<file path="config.mk">
export PLATFORM = ihp-sg13g2
export DESIGN_NAME = fp_sqrt_arbiter
export DESIGN_NICKNAME = d
export VERILOG_FILES = /design/src/rtl/fp_sqrt_arb_pkg.sv /design/src/rtl/fp_sqrt_arbiter_picker.sv /design/src/rtl/fp_sqrt_arbiter.sv
export SDC_FILE = /design/constraint.sdc
export NUM_CORES = 1
export LEC_CHECK = 0
export ABC_AREA = 1
export BUFFER_PORTS_ARGS = -buffer_cell sg13g2_buf_2
export CORE_ASPECT_RATIO = 1.25
export CORE_UTILIZATION = 50
export CTS_CLUSTER_DIAMETER = 50
export DETAILED_ROUTE_END_ITERATION = 16
export PLACE_DENSITY = 0.82
export SLEW_MARGIN = 20
export SYNTH_ARGS = -nofsm -noshare
export SYNTH_HDL_FRONTEND = slang
export SYNTH_SLANG_ARGS = --single-unit
</file>
<file path="constraint.sdc">
create_clock -name clock -period 3.55 [get_ports clock]
set_input_delay 0.355 -clock clock [delete_from_list [all_inputs] [get_ports clock]]
set_output_delay 0.355 -clock clock [all_outputs]
set_load 0.02 [all_outputs]
</file>
<file path="src/rtl/fp_sqrt_arb_pkg.sv">
// Shared types and constants for the square-root unit arbiter.
// Imported by the arbiter top and its round-robin picker.
package fp_sqrt_arb_pkg;

    typedef enum logic [1:0] {
        S_IDLE,
        S_ISSUE,
        S_WAIT,
        S_RESP
    } arb_state_e;

    localparam int DEF_N_REQ   = 4;
    localparam int DEF_TIMEOUT = 64;

    // Counter only has to reach TIMEOUT-1.
    function automatic int cnt_width(input int timeout);
        int w;
        w = $clog2(timeout);
        return (w < 1) ? 1 : w;
    endfunction

endpackage

</file>
<file path="src/rtl/fp_sqrt_arbiter_picker.sv">
// Round-robin priority picker: the search starts one past last_i
// and wraps, returning a one-hot grant and its binary index.
module rr_priority_picker #(
    parameter int N_REQ = 4,
    parameter int IW    = $clog2(N_REQ)
) (
    input  logic [N_REQ-1:0] req_i,
    input  logic [IW-1:0]    last_i,
    output logic [N_REQ-1:0] gnt_o,
    output logic [IW-1:0]    idx_o,
    output logic             any_o
);

    logic [IW-1:0] cand;
    logic          found;

    always_comb begin
        gnt_o = '0;
        idx_o = '0;
        found = 1'b0;
        cand  = '0;
        for (int off = 1; off <= N_REQ; off++) begin
            cand = IW'((int'(last_i) + off) % N_REQ);
            if (!found && req_i[cand]) begin
                found       = 1'b1;
                gnt_o[cand] = 1'b1;
                idx_o       = cand;
            end
        end
        any_o = found;
    end

endmodule

</file>
<file path="src/rtl/fp_sqrt_arbiter.sv">
// Shares one square-root unit between N_REQ requesters, one
// operation in flight, with a per-operation watchdog.
module fp_sqrt_arbiter
    import fp_sqrt_arb_pkg::*;
#(
    parameter int N_REQ   = DEF_N_REQ,
    parameter int TIMEOUT = DEF_TIMEOUT
) (
    input  logic                clock,
    input  logic                reset,
    input  logic [N_REQ-1:0]    req_valid,
    input  logic [32*N_REQ-1:0] req_d,
    output logic [N_REQ-1:0]    req_ready,
    output logic [N_REQ-1:0]    resp_valid,
    input  logic [N_REQ-1:0]    resp_ready,
    output logic [31:0]         resp_q,
    output logic                resp_err,
    output logic [31:0]         sqrt_d,
    output logic                sqrt_start,
    input  logic                sqrt_busy,
    input  logic                sqrt_ready,
    input  logic [31:0]         sqrt_q
);

    localparam int IW = $clog2(N_REQ);
    localparam int CW = cnt_width(TIMEOUT);

    localparam logic [IW-1:0] LAST_RST = IW'(N_REQ - 1);
    localparam logic [CW-1:0] CNT_LAST = CW'(TIMEOUT - 1);

    arb_state_e    state_q, state_d;
    logic [31:0]   op_q, op_d;
    logic [IW-1:0] id_q, id_d;
    logic [IW-1:0] last_q, last_d;
    logic [CW-1:0] cnt_q, cnt_d;
    logic [CW-1:0] cnt_inc;
    logic [31:0]   res_q, res_d;
    logic          err_q, err_d;

    logic [N_REQ-1:0] pick_gnt;
    logic [IW-1:0]    pick_idx;
    logic             pick_any;
    logic [31:0]      ops [N_REQ];

    for (genvar i = 0; i < N_REQ; i++) begin : g_ops
        assign ops[i] = req_d[32*i +: 32];
    end

    rr_priority_picker #(
        .N_REQ (N_REQ),
        .IW    (IW)
    ) u_pick (
        .req_i  (req_valid),
        .last_i (last_q),
        .gnt_o  (pick_gnt),
        .idx_o  (pick_idx),
        .any_o  (pick_any)
    );

    assign sqrt_d  = op_q;
    assign cnt_inc = cnt_q + CW'(1);

    always_comb begin
        state_d    = state_q;
        op_d       = op_q;
        id_d       = id_q;
        last_d     = last_q;
        cnt_d      = cnt_q;
        res_d      = res_q;
        err_d      = err_q;
        req_ready  = '0;
        resp_valid = '0;
        resp_q     = '0;
        resp_err   = 1'b0;
        sqrt_start = 1'b0;
        unique case (state_q)
            S_IDLE: begin
                // A busy unit may still be draining a timed-out op.
                if (!reset && !sqrt_busy && pick_any) begin
                    req_ready = pick_gnt;
                    op_d      = ops[pick_idx];
                    id_d      = pick_idx;
                    state_d   = S_ISSUE;
                end
            end
            S_ISSUE: begin
                sqrt_start = 1'b1;
                cnt_d      = '0;
                state_d    = S_WAIT;
            end
            S_WAIT: begin
                cnt_d = cnt_inc;
                if (sqrt_ready) begin
                    res_d   = sqrt_q;
                    err_d   = 1'b0;
                    state_d = S_RESP;
                end else if (cnt_inc == CNT_LAST) begin
                    res_d   = '0;
                    err_d   = 1'b1;
                    state_d = S_RESP;
                end
            end
            S_RESP: begin
                resp_valid[id_q] = 1'b1;
                resp_q           = res_q;
                resp_err         = err_q;
                if (resp_ready[id_q]) begin
                    last_d  = id_q;
                    state_d = S_IDLE;
                end
            end
            default: state_d = S_IDLE;
        endcase
    end

    always_ff @(posedge clock) begin
        if (reset) begin
            state_q <= S_IDLE;
            op_q    <= '0;
            id_q    <= '0;
            last_q  <= LAST_RST;
            cnt_q   <= '0;
            res_q   <= '0;
            err_q   <= 1'b0;
        end else begin
            state_q <= state_d;
            op_q    <= op_d;
            id_q    <= id_d;
            last_q  <= last_d;
            cnt_q   <= cnt_d;
            res_q   <= res_d;
            err_q   <= err_d;
        end
    end

endmodule

</file>
* Word-level counts from Yosys, hierarchy flattened *
Index checks and enable logic that the tools add are counted.

word-level totals
  flip-flop bits (word level) = 77
  input port bits = 172
  output and inout bits = 74
  word-level logic and storage cells = 107

cells by class
  add/subtract/negate cells = 5
  magnitude comparators = 11
  equality and inequality tests = 7
  multiplexer cells = 51
  bitwise operators = 4
  reduce and logical (&&, ||, !) cells = 22

operators with widths
  kind                 count
  $mux 32              5
  $bmux 32 s2          1
  $mux 4               7
  $mux 1               18
  $mux 2               8
  $lt 2x3->1 const B   5
  $or 4x4->4           3
  $pmux 6 s2           1
  $bmux 1 s2           5
  $demux 1 s2          5
  $ge 2x1->1 const B   5
  $logic_and 1x1->1    10
  $pmux 2 s4           1
  $add 6x1->6 const B  1
  $eq 6x6->1 const B   1
  $reduce_and 2->1     3
  $logic_not 1->1      5
  $add 2x1->2 const B  2
  $add 2x2->2 const B  2
  $eq 2x2->1 const B   2
  $ne 2x2->1 const B   2
  $reduce_bool 2->1    2
  $ge 3x3->1 const B   1
  $ne 3x3->1 const B   1
  other kinds (4)      4

* Depth between registers and ports, before layout *
Gate-level depths: netlist of run 1.

  depth in word-level cells = 17
  depth in mapped cells = 18

* Cells and area by module *
A second synthesis of run 1 with hierarchy kept.

unflattened totals
  cells, all modules = 646
  area total of the unflattened synthesis = 9361.3 um2

by module, submodules not included
  module              times used  cells each  area an instance (um2)
  fp_sqrt_arbiter     1           563         8608.3
  rr_priority_picker  1           83          752.9

* Worst setup path before layout of run 1 *
No wires, ideal clock.

  kind = flip-flop to output port
  start = reg last_q[0]
  end = out req_ready[3]
  data arrival time = 1.304 ns
  setup slack = 1.891 ns
  stages on the path, launching flop included = 13
  path buffers = 4
  path through = dfrbpq_1 -> buf_16 -> buf_16 -> xor2_1 -> nor2_2 -> nor2_2 -> nand2_2 -> nand2_2 -> nand2_2 -> buf_8 -> buf_1 -> a21o_1 -> a21oi_1

between the ends
  longest elaborated chain between the ends = 16
  elaborated cells on any way between the ends = 52

RTL lines
  item                                                                 line                    text
  start: declaration                                                   fp_sqrt_arbiter.sv:34   logic [IW-1:0] last_q, last_d;
  start signal: assignment                                             fp_sqrt_arbiter.sv:129  last_q <= last_d;
  parallel branches: the longest is 14 deep, another holds $lt 2x3->1  --
  $mux 4 (*)                                                           fp_sqrt_arbiter.sv:79   if (!reset && !sqrt_busy && pick_any) begin
  $mux 4 (*)                                                           fp_sqrt_arbiter.sv:76   unique case (state_q)
  end: declaration                                                     fp_sqrt_arbiter.sv:13   output logic [N_REQ-1:0] req_ready,

Every way passes the cells marked *. The select of a mux whose other input is x is not followed.

* Worst setup path in the final report of run 1 *
  start = reg last_q[0]
  end = reg op_q[0], in the netlist sqrt_d[0]

between the ends
  longest elaborated chain between the ends = 17
  elaborated cells on any way between the ends = 32

RTL lines
  item                                        line                          text
  $add 2x1->2                                 fp_sqrt_arbiter_picker.sv:23  cand = IW'((int'(last_i) + off) % N_REQ);
  $bmux 1 s2                                  fp_sqrt_arbiter_picker.sv:24  if (!found && req_i[cand]) begin
  $mux 1 (implied by the code)                fp_sqrt_arbiter_picker.sv:24
  $mux 1                                      fp_sqrt_arbiter_picker.sv:24
  $logic_not 1->1                             fp_sqrt_arbiter_picker.sv:24
  $logic_and 1x1->1                           fp_sqrt_arbiter_picker.sv:24
  $mux 1                                      fp_sqrt_arbiter_picker.sv:24
  $logic_not 1->1                             fp_sqrt_arbiter_picker.sv:24
  $logic_and 1x1->1                           fp_sqrt_arbiter_picker.sv:24
  $mux 1                                      fp_sqrt_arbiter_picker.sv:24
  $logic_not 1->1                             fp_sqrt_arbiter_picker.sv:24
  $logic_and 1x1->1                           fp_sqrt_arbiter_picker.sv:24
  $mux 2                                      fp_sqrt_arbiter_picker.sv:24
  $not 2->3 (implied by the code)             fp_sqrt_arbiter.sv:81         op_d = ops[pick_idx];
  $bmux 32 s2                                 fp_sqrt_arbiter.sv:81
  $mux 32 (implied by the code) (2 in a row)  fp_sqrt_arbiter.sv:81
  end signal: assignment                      fp_sqrt_arbiter.sv:127        op_q <= op_d;
  end: declaration                            fp_sqrt_arbiter.sv:32         logic [31:0] op_q, op_d;

Several ways; a longest one is shown, not always the timed one. The select of a mux whose other input is x is not followed.
A chain may end at the register's enable or synchronous reset.

==> run summary, run 1 <==
Synthesis inferred 77 register bits. After filler insertion, the fill cell instance count of the layout stands at 997. The run gives 0 as the number of max-slew violations in the final report.

The library cell contributing the largest single delay on the critical path is dfrbpq_1. The number of warnings issued by yosys came out at 1. Row generation in the floorplan step produced 40 rows. For this design the top-level I/O count stands at 246. In this run the horizontal extent of the chip is 159 um. Clock latency on the worst-skew pair, taken at its later pin, is 300 ps. The number of gates resized after CTS was 0. The startpoint of the worst register-to-register path is last_q[0]$_SDFFE_PP1P_. The quantity of hold-fixing buffers added after cts came out at 0. The number of max-fanout violations in the final report came out at 1.

Routability-driven placement finished with a final weighted congestion of 0.594. For the final database, setup skew stands at 11.5 ps. Across all register-to-register paths, the minimum setup slack is 1250 ps. The sequential fraction of the synthesis area was 39.4%; the minimum period implied by the final worst setup slack was 2300 ps.

The number of maximum-capacitance constraint violations is 0, and the number of setup buffers added after CTS is 0. STA classifies the critical path startpoint as a flop. The stage delay of the slowest cell on the critical path came out at 290 ps. For the global-route congestion overflow total, the log shows 0.

The average cell area after synthesis works out to 13.6 um2. The launch instance of the worst min-delay path was sqrt_q[24]. The DRC violations left came out at 0. The final layout contains routed wiring with a total length of 23.4 mm. The die area was 30100 um2. TritonCTS built the clock tree. The sequential cells in the finished layout cover a total of 3770 um2.

By count the netlist is led by 150 x nand2_1, 119 x nand3_1, 77 x dfrbpq_1. The run gives 0 ps as the sum of negative setup slack. The count of clock tree sinks was 77. Destination of the worst hold path: res_q[24]$_SDFFE_PP0P_. Of the cells placed in the final design, the portion with a size suffix greater than 1 is 31.5%. Counting cells, the worst reg-to-reg path comes to 16. The clock edge transition at the registers on the reported setup and hold paths works out to 30 ps. The flow ran to the end, but the final reports show violations. The worst hold path stage count is 3. Of the post-synthesis cell area, the dominant cell type holds 39.4%.

The cell taking the most area after synthesis is dfrbpq_1. Post-detailed-route count of antenna-violating nets: 0. Sorting the synthesized cells by area gives the leading types as dfrbpq_1 39%, nand2_1 11%, nand3_1 11%, nor2_1 4.2%, nor2b_1 4.1%.

The logs give 3.42 mV for the maximum resistive drop on vdd and 4850 um2 for the total area of multi-input combinational cells. The number of antenna diodes in the final layout is 0. Static leakage: 430 nW. The pin count of the biggest net entering global routing was 17. The flow inserted 0 tap cells. Compared with the post-synthesis result, the final layout area differs by 34.7%. The number of global-route vias before repair was 5712; the final standard cell utilization of the core was 69.2%. The run gives 9580 um2 as the combined area of all synthesized cells.

The cell at the root of the clock tree was buf_8. The global-route usage over all layers was 10.3%. The run gives 1233 as the number of nets in the layout. For this block, the initial DRC count from the detailed router was 207. The final reports fail on fanout limit. The total CTS buffers came out at 17. The total count of hold-check failures in the final report is 0.

The worst path required time was 3730 ps; the buffering stage count on the worst path with inverters included was 4. The cell family contributing the most delay on the critical path is buffers and inverters. The H-tree generated during clock tree synthesis spans 4 levels. For the total of endpoints with negative setup slack in the final report, the log shows 0. The critical path goes through buf_1 -> xor2_1 -> nor2_2 -> nor2_2 -> nand2_2 -> nand2_2 -> nand2_2 -> nand2_2 -> buf_1 -> buf_1 -> buf_1 -> nand2_1 -> nand2_1 -> nand2_1 -> nor2b_2 -> nor2b_2. The top fanout value on the critical path works out to 8. In this run the tool buffered the top-level ports with 245 buffer cells. After legalization and detailed placement, the total HPWL measured 19.6 mm. STA classifies the critical path endpoint as a flop. At the worst endpoint, the arrival time is 2470 ps.

The start-to-end type of the worst setup path is flop to flop. The number of buffers between clock root and the deepest sink is 2. Capture point of the worst reg-to-reg path: sqrt_d[0]$_SDFFE_PP0P_.

The global-route wire length before repair came out at 35.7 mm. Among all flip-flop cells after synthesis, the most frequent one is dfrbpq_1. Counting distinct cell types in the post-synthesis netlist gives 30.

For this run, the detailed router's first-pass iteration total came to 4. Hold is met by 259 ps. In this run the power density over the cells is 210 nW/um2. The tightest min-delay check is of the input port to flop type. The floorplan step defined a core boundary enclosing 18700 um2.

The detailed router placed 5376 vias in this run. At the pin with the least slew margin, the transition time is 291 ps. The count of mapped cells out of synthesis was 705; the mean number of vias per cell was 5.06.

Initial cell density of the core: 51.4%. Setup repair after global routing left no endpoint under its margin. Timing would allow up to 435 MHz. Average wire per standard cell: 22.1 um. The run gives 88.4% as the headroom to the max-slew limit. Final period utilization: 64.8%.

By instance count, the leading cell after synthesis is nand2_1. The floorplan step set the die height to 190 um. For the number of antenna violations at the first check in global routing, the log shows 0.
worst max-delay path by stage:
stage                           start                 endpoint  cells after the start
2_1_floorplan  last_q[0]$_SDFFE_PP1P_             req_ready[3]                     12
3_3_place_gp   last_q[0]$_SDFFE_PP1P_  sqrt_d[26]$_SDFFE_PP0P_                     16
3_5_place_dp   last_q[0]$_SDFFE_PP1P_   sqrt_d[0]$_SDFFE_PP0P_                     16
4_1_cts        last_q[0]$_SDFFE_PP1P_   sqrt_d[0]$_SDFFE_PP0P_                     16
5_1_grt        last_q[0]$_SDFFE_PP1P_  sqrt_d[27]$_SDFFE_PP0P_                     16
6_report       last_q[0]$_SDFFE_PP1P_   sqrt_d[0]$_SDFFE_PP0P_                     16
report_power, final:
| group | internal (mW) | total [mW] | switching, mW |
|---|---|---|---|
| clock network | 0.676 | 0.953 | 0.277 |
| registers | 1.27 | 1.29 | 0.0260 |
| logic | 0.202 | 0.465 | 0.263 |
placed cells by master, fill, tap and decap left out, drive strengths merged:
master,count
nor2b,71
buf,330
nand2b,34
nand3,119
a22oi,34
a21o,2
a221oi,3
nand3b,3
xor2,1
nand2,165
inv,43
nor3,10
dfrbpq,77
nor4,1
a21oi,18
xnor2,1
o21ai,9
tiehi,77
nand4,2
nor2,62
routing by layer:
layer   global-route usage [%]  up-vias  wire, um
Metal1                       -     2998         -
Metal2                    25.5     2324     12400
Metal3                    16.8       54     10800
Metal4                       0        0       237
Metal5                       0        -         0
stage by stage:
step	area, um2	setup WS, ps	cells	total power [mW]
floorplan	10100	1890	781	1.63
global placement	12100	1370	1042	1.75
detailed placement	12100	1270	1042	1.76
CTS	12900	1250	1062	2.72
global route	12900	1050	1062	2.81
finish	12900	1250	1062	2.71
kinds of logic after synthesis:
| kind of cell | share of synthesized area [%] |
|---|---|
| AO/OA/AOI/OAI | 7.13 |
| XOR/XNOR | 0.303 |
| buffers and inverters | 9.96 |
| flip-flops | 39.4 |
| other | 0.0758 |
| AND/OR/NAND/NOR | 43.2 |
registers in the layout (all words and copies together), names as in the netlist:
name and cells:
sqrt_d 32, err_q 1, id_q 2, cnt_q 6, res_q 32, last_q 2, state_q 2
final cells by class:
type                       instances  share of cell area, %
multi-input combinational        535                   37.6
inverter                          40                   1.90
sequential                        77                   29.2
clock inverter                     3                  0.127
timing repair buffer             313                   21.0
clock buffer                      17                   5.81
tie                               77                   4.33
worst register-to-register path: stages, from the launching register on:
cell and delay (ps):
dfrbpq_1 290, buf_1 220, xor2_1 250, nor2_2 90
nor2_2 90, nand2_2 70, nand2_2 40, nand2_2 90
nand2_2 90, buf_1 170, buf_1 210, buf_1 240
nand2_1 80, nand2_1 40, nand2_1 50, nor2b_2 90
nor2b_2 50
No activity file was read; power rests on OpenSTA's default activity.
==> run 2, diff against run 1 <==
- clock period: 3.55 -> 2.2 ns (I/O delays scaled with it)
==> run 2 against run 1 <==
Critical endpoint is now req_ready[3]. The flow still finishes with violations (fanout limit). First-iteration DRC count is 70% higher. Die area unchanged. Critical path depth down 5. Total power up 62%. Non-clock buffer count rose by 3. Hold slack lost 140 ps. Sequential power increased by 61%. Critical path type is now flop to output port. Final cell count is 0.28% higher. Clock skew rose by 6.2 ps. Setup slack worse by 1000 ps. Combinational power up 63%.
==> run summary, run 2 (synthesized netlist as in run 1, its figures left out) <==
The flow ran to the end, but the final reports show violations. The final reports fail on fanout limit. In the layout the commonest cells are 247 x buf_2, 150 x nand2_1, 119 x nand3_1, 77 x dfrbpq_1, 77 x tiehi. In this run the count of I/O pins placed on the die edge is 246. The run gives 13000 um2 as the final design instance area without fill. The worst setup path is launched from a flop. The routability-driven placement congestion ratio was 0.598. The type of destination of the critical path was an output port.

The count of buffers added on input and output ports is 245. In this run the post-CTS setup repair buffer count came out at 0. The path class of the tightest hold or removal check is input port to flop.

At the later pin of the worst-skew pair, clock insertion delay measures 300 ps. The average wire per standard cell came out at 22.3 um. For the well tap count, the log shows 0. The tools report the number of DRC markers after the initial detailed-route iteration as 352.

Power spread over the standard cell area amounts to 338 nW/um2. The worst hold path begins at sqrt_q[25]. Summing all placed instances gives a cell area of 12200 um2.

Summed over all layers, the global routing overflow is 0. The startpoint of the worst register-to-register path was last_q[0]$_SDFFE_PP1P_. The count of nets left with antenna violations once routing finished came out at 0. After clock tree synthesis, the clock-pin slew on the worst setup and hold paths is 30 ps.

The die area came out at 30100 um2. The final critical path takes up 90.0% of the cycle. Static timing analysis puts the maximum clock frequency at 505 MHz. The tools report the destination of the worst hold path as res_q[25]$_SDFFE_PP0P_. The tree built by TritonCTS fans out to 77 sinks. The logs give 18700 um2 for the core area and 0 for the quantity of hold-fixing buffers added after cts. The total power of the final layout is 4.38 mW, and the number of buffers between clock root and the deepest sink is 2. Measured in cells, the most critical reg-to-reg path has a length of 15. The stage delay of the slowest cell on the critical path is 270 ps. In this design, the largest share of critical-path delay is due to buffers and inverters. The capture point of the worst reg-to-reg path is sqrt_d[30]$_SDFFE_PP0P_. The actual slew at the worst max-slew pin is 402 ps.

After floorplanning, the core was divided into 40 placement rows. Leaving out fill and tap cells, the most frequent cell in the layout is buf_2. The slowest stage of the critical path is the dfrbpq_1 cell. The number of max-fanout violations in the final report is 1, and the HPWL reported at the end of detailed placement is 20.1 mm. The filler cells instantiated in the layout total 971. For this block, the via count after detailed routing is 5497. For the worst path required time, the log shows 1980 ps. The run gives 1065 as the number of cells in the finished layout apart from fillers. Walking the worst path, the cells encountered are buf_1 -> nand2_1 -> nand2_1 -> inv_1 -> nand2_2 -> o21ai_1 -> nand2b_1 -> buf_1 -> a21o_1 -> a21oi_1 -> buf_2.

The y dimension of the die is 190 um, and the minimum period implied by the final worst setup slack is 1980 ps. The tools report the cell at the root of the clock tree as buf_8. CTS built an H-tree with a depth of 4.

The horizontal die dimension was 159 um. The total of endpoints with negative setup slack in the final report is 0, and the headroom to the max-slew limit is 84.0%. The tools report the number of maximum-capacitance constraint violations as 0. The number of gates resized after CTS was 0. The total count of hold-check failures in the final report came out at 0. The run gives 0 as the number of antenna violations at the first check in global routing.

VDD sags by at most 15.0 mV. The final-layout worst hold slack is 118 ps. The arrival time of the worst setup path is 1760 ps. The DRC violations left was 0. Setup repair after global routing left no endpoint under its margin.

From synthesis to final layout, the design area changed by 35.3%. TritonCTS built the clock tree. Using the TritonRoute via totals, the vias-per-cell ratio works out to 5.16. Along the worst path, the maximum fanout reaches 8. The tools report the antenna cell count as 0.

The first global-routing pass estimated 36.3 mm of wire. The initial utilization of the core area, before any placement, comes to 51.4%. Number of global-route vias before repair: 5729.

The run gives 23.7 mm as the total wirelength of the detailed-routed design. The worst hold path passes through 3 cells. At the end of the flow, the number of nets in the layout was 1236.

The run gives 1045 as the instance count after placement with tap cells included. The tools report the flop-to-flop setup slack as 270 ps. The tools report the sum of negative setup slack as 0 ps.

In the final layout, the share of cells above drive strength 1 is 31.8%. The buffering stage count on the worst path with inverters included works out to 4. The start-to-end type of the worst setup path is flop to output port.

The pin count of the biggest net entering global routing came out at 17. The global-route usage over all layers was 10.4%; the number of max-slew violations in the final report was 0. The run gives 17 as the total CTS buffers. The pre-antenna-repair detailed-routing pass consisted of 4 iterations. For the final database, setup skew stands at 17.8 ps. The static leakage came out at 435 nW.
==> run 2: changes by cell type in the layout (fill, tap and decap cells not counted) <==
cell   before  now
buf_8       1    3
buf_1      68   67
buf_2     245  247
==> run 2: how the worst max path moves through the flow <==
| stage | from | end | slack [ps] | cells after the start |
|---|---|---|---|---|
| 2_1_floorplan | last_q[0]$_SDFFE_PP1P_ | req_ready[3] | 680 | 12 |
| 3_3_place_gp | last_q[0]$_SDFFE_PP1P_ | sqrt_d[27]$_SDFFE_PP0P_ | 320 | 15 |
| 3_5_place_dp | last_q[0]$_SDFFE_PP1P_ | sqrt_d[30]$_SDFFE_PP0P_ | 280 | 15 |
| 4_1_cts | last_q[0]$_SDFFE_PP1P_ | req_ready[1] | 220 | 11 |
| 5_1_grt | last_q[0]$_SDFFE_PP1P_ | req_ready[1] | 70 | 11 |
| 6_report | last_q[0]$_SDFFE_PP1P_ | req_ready[3] | 220 | 11 |
==> run 2: per-layer routing <==
layer	global-route usage [%]	vias to the layer above	wire length (um)
Metal5	0	-	0
Metal4	0.241	0	581
Metal3	17.2	104	11000
Metal2	25.3	2396	12100
Metal1	-	2997	-
==> run 2: through the flow <==
stage | util (%) | setup WS (ps)
global route | 69.5 | 72.2
floorplan | - | 676
finish | 69.5 | 219
global placement | 65.4 | 322
detailed placement | 65.4 | 282
CTS | 69.5 | 219
==> run 2: power by group <==
part	total [mW]	internal, mW	switching, mW
combinational	0.757	0.331	0.427
sequential	2.08	2.04	0.0430
clock	1.54	1.09	0.446
==> run 2: cell type report <==
| cell class | instances | area [um2] | share of cell area (%) |
|---|---|---|---|
| Sequential cell | 77 | 3770 | 29.1 |
| Clock buffer | 17 | 749 | 5.78 |
| Tie cell | 77 | 559 | 4.31 |
| Multi-Input combinational cell | 535 | 4850 | 37.4 |
| Inverter | 40 | 245 | 1.89 |
| Timing Repair Buffer | 316 | 2770 | 21.4 |
| Clock inverter | 3 | 16.3 | 0.126 |
==> run 2: worst reg2reg max path, delay by kind of cell, from the launching register on <==
family,cells,stage delay [ps]
buffers and inverters,4,730
DFF,1,270
and+or+nand+nor,11,830
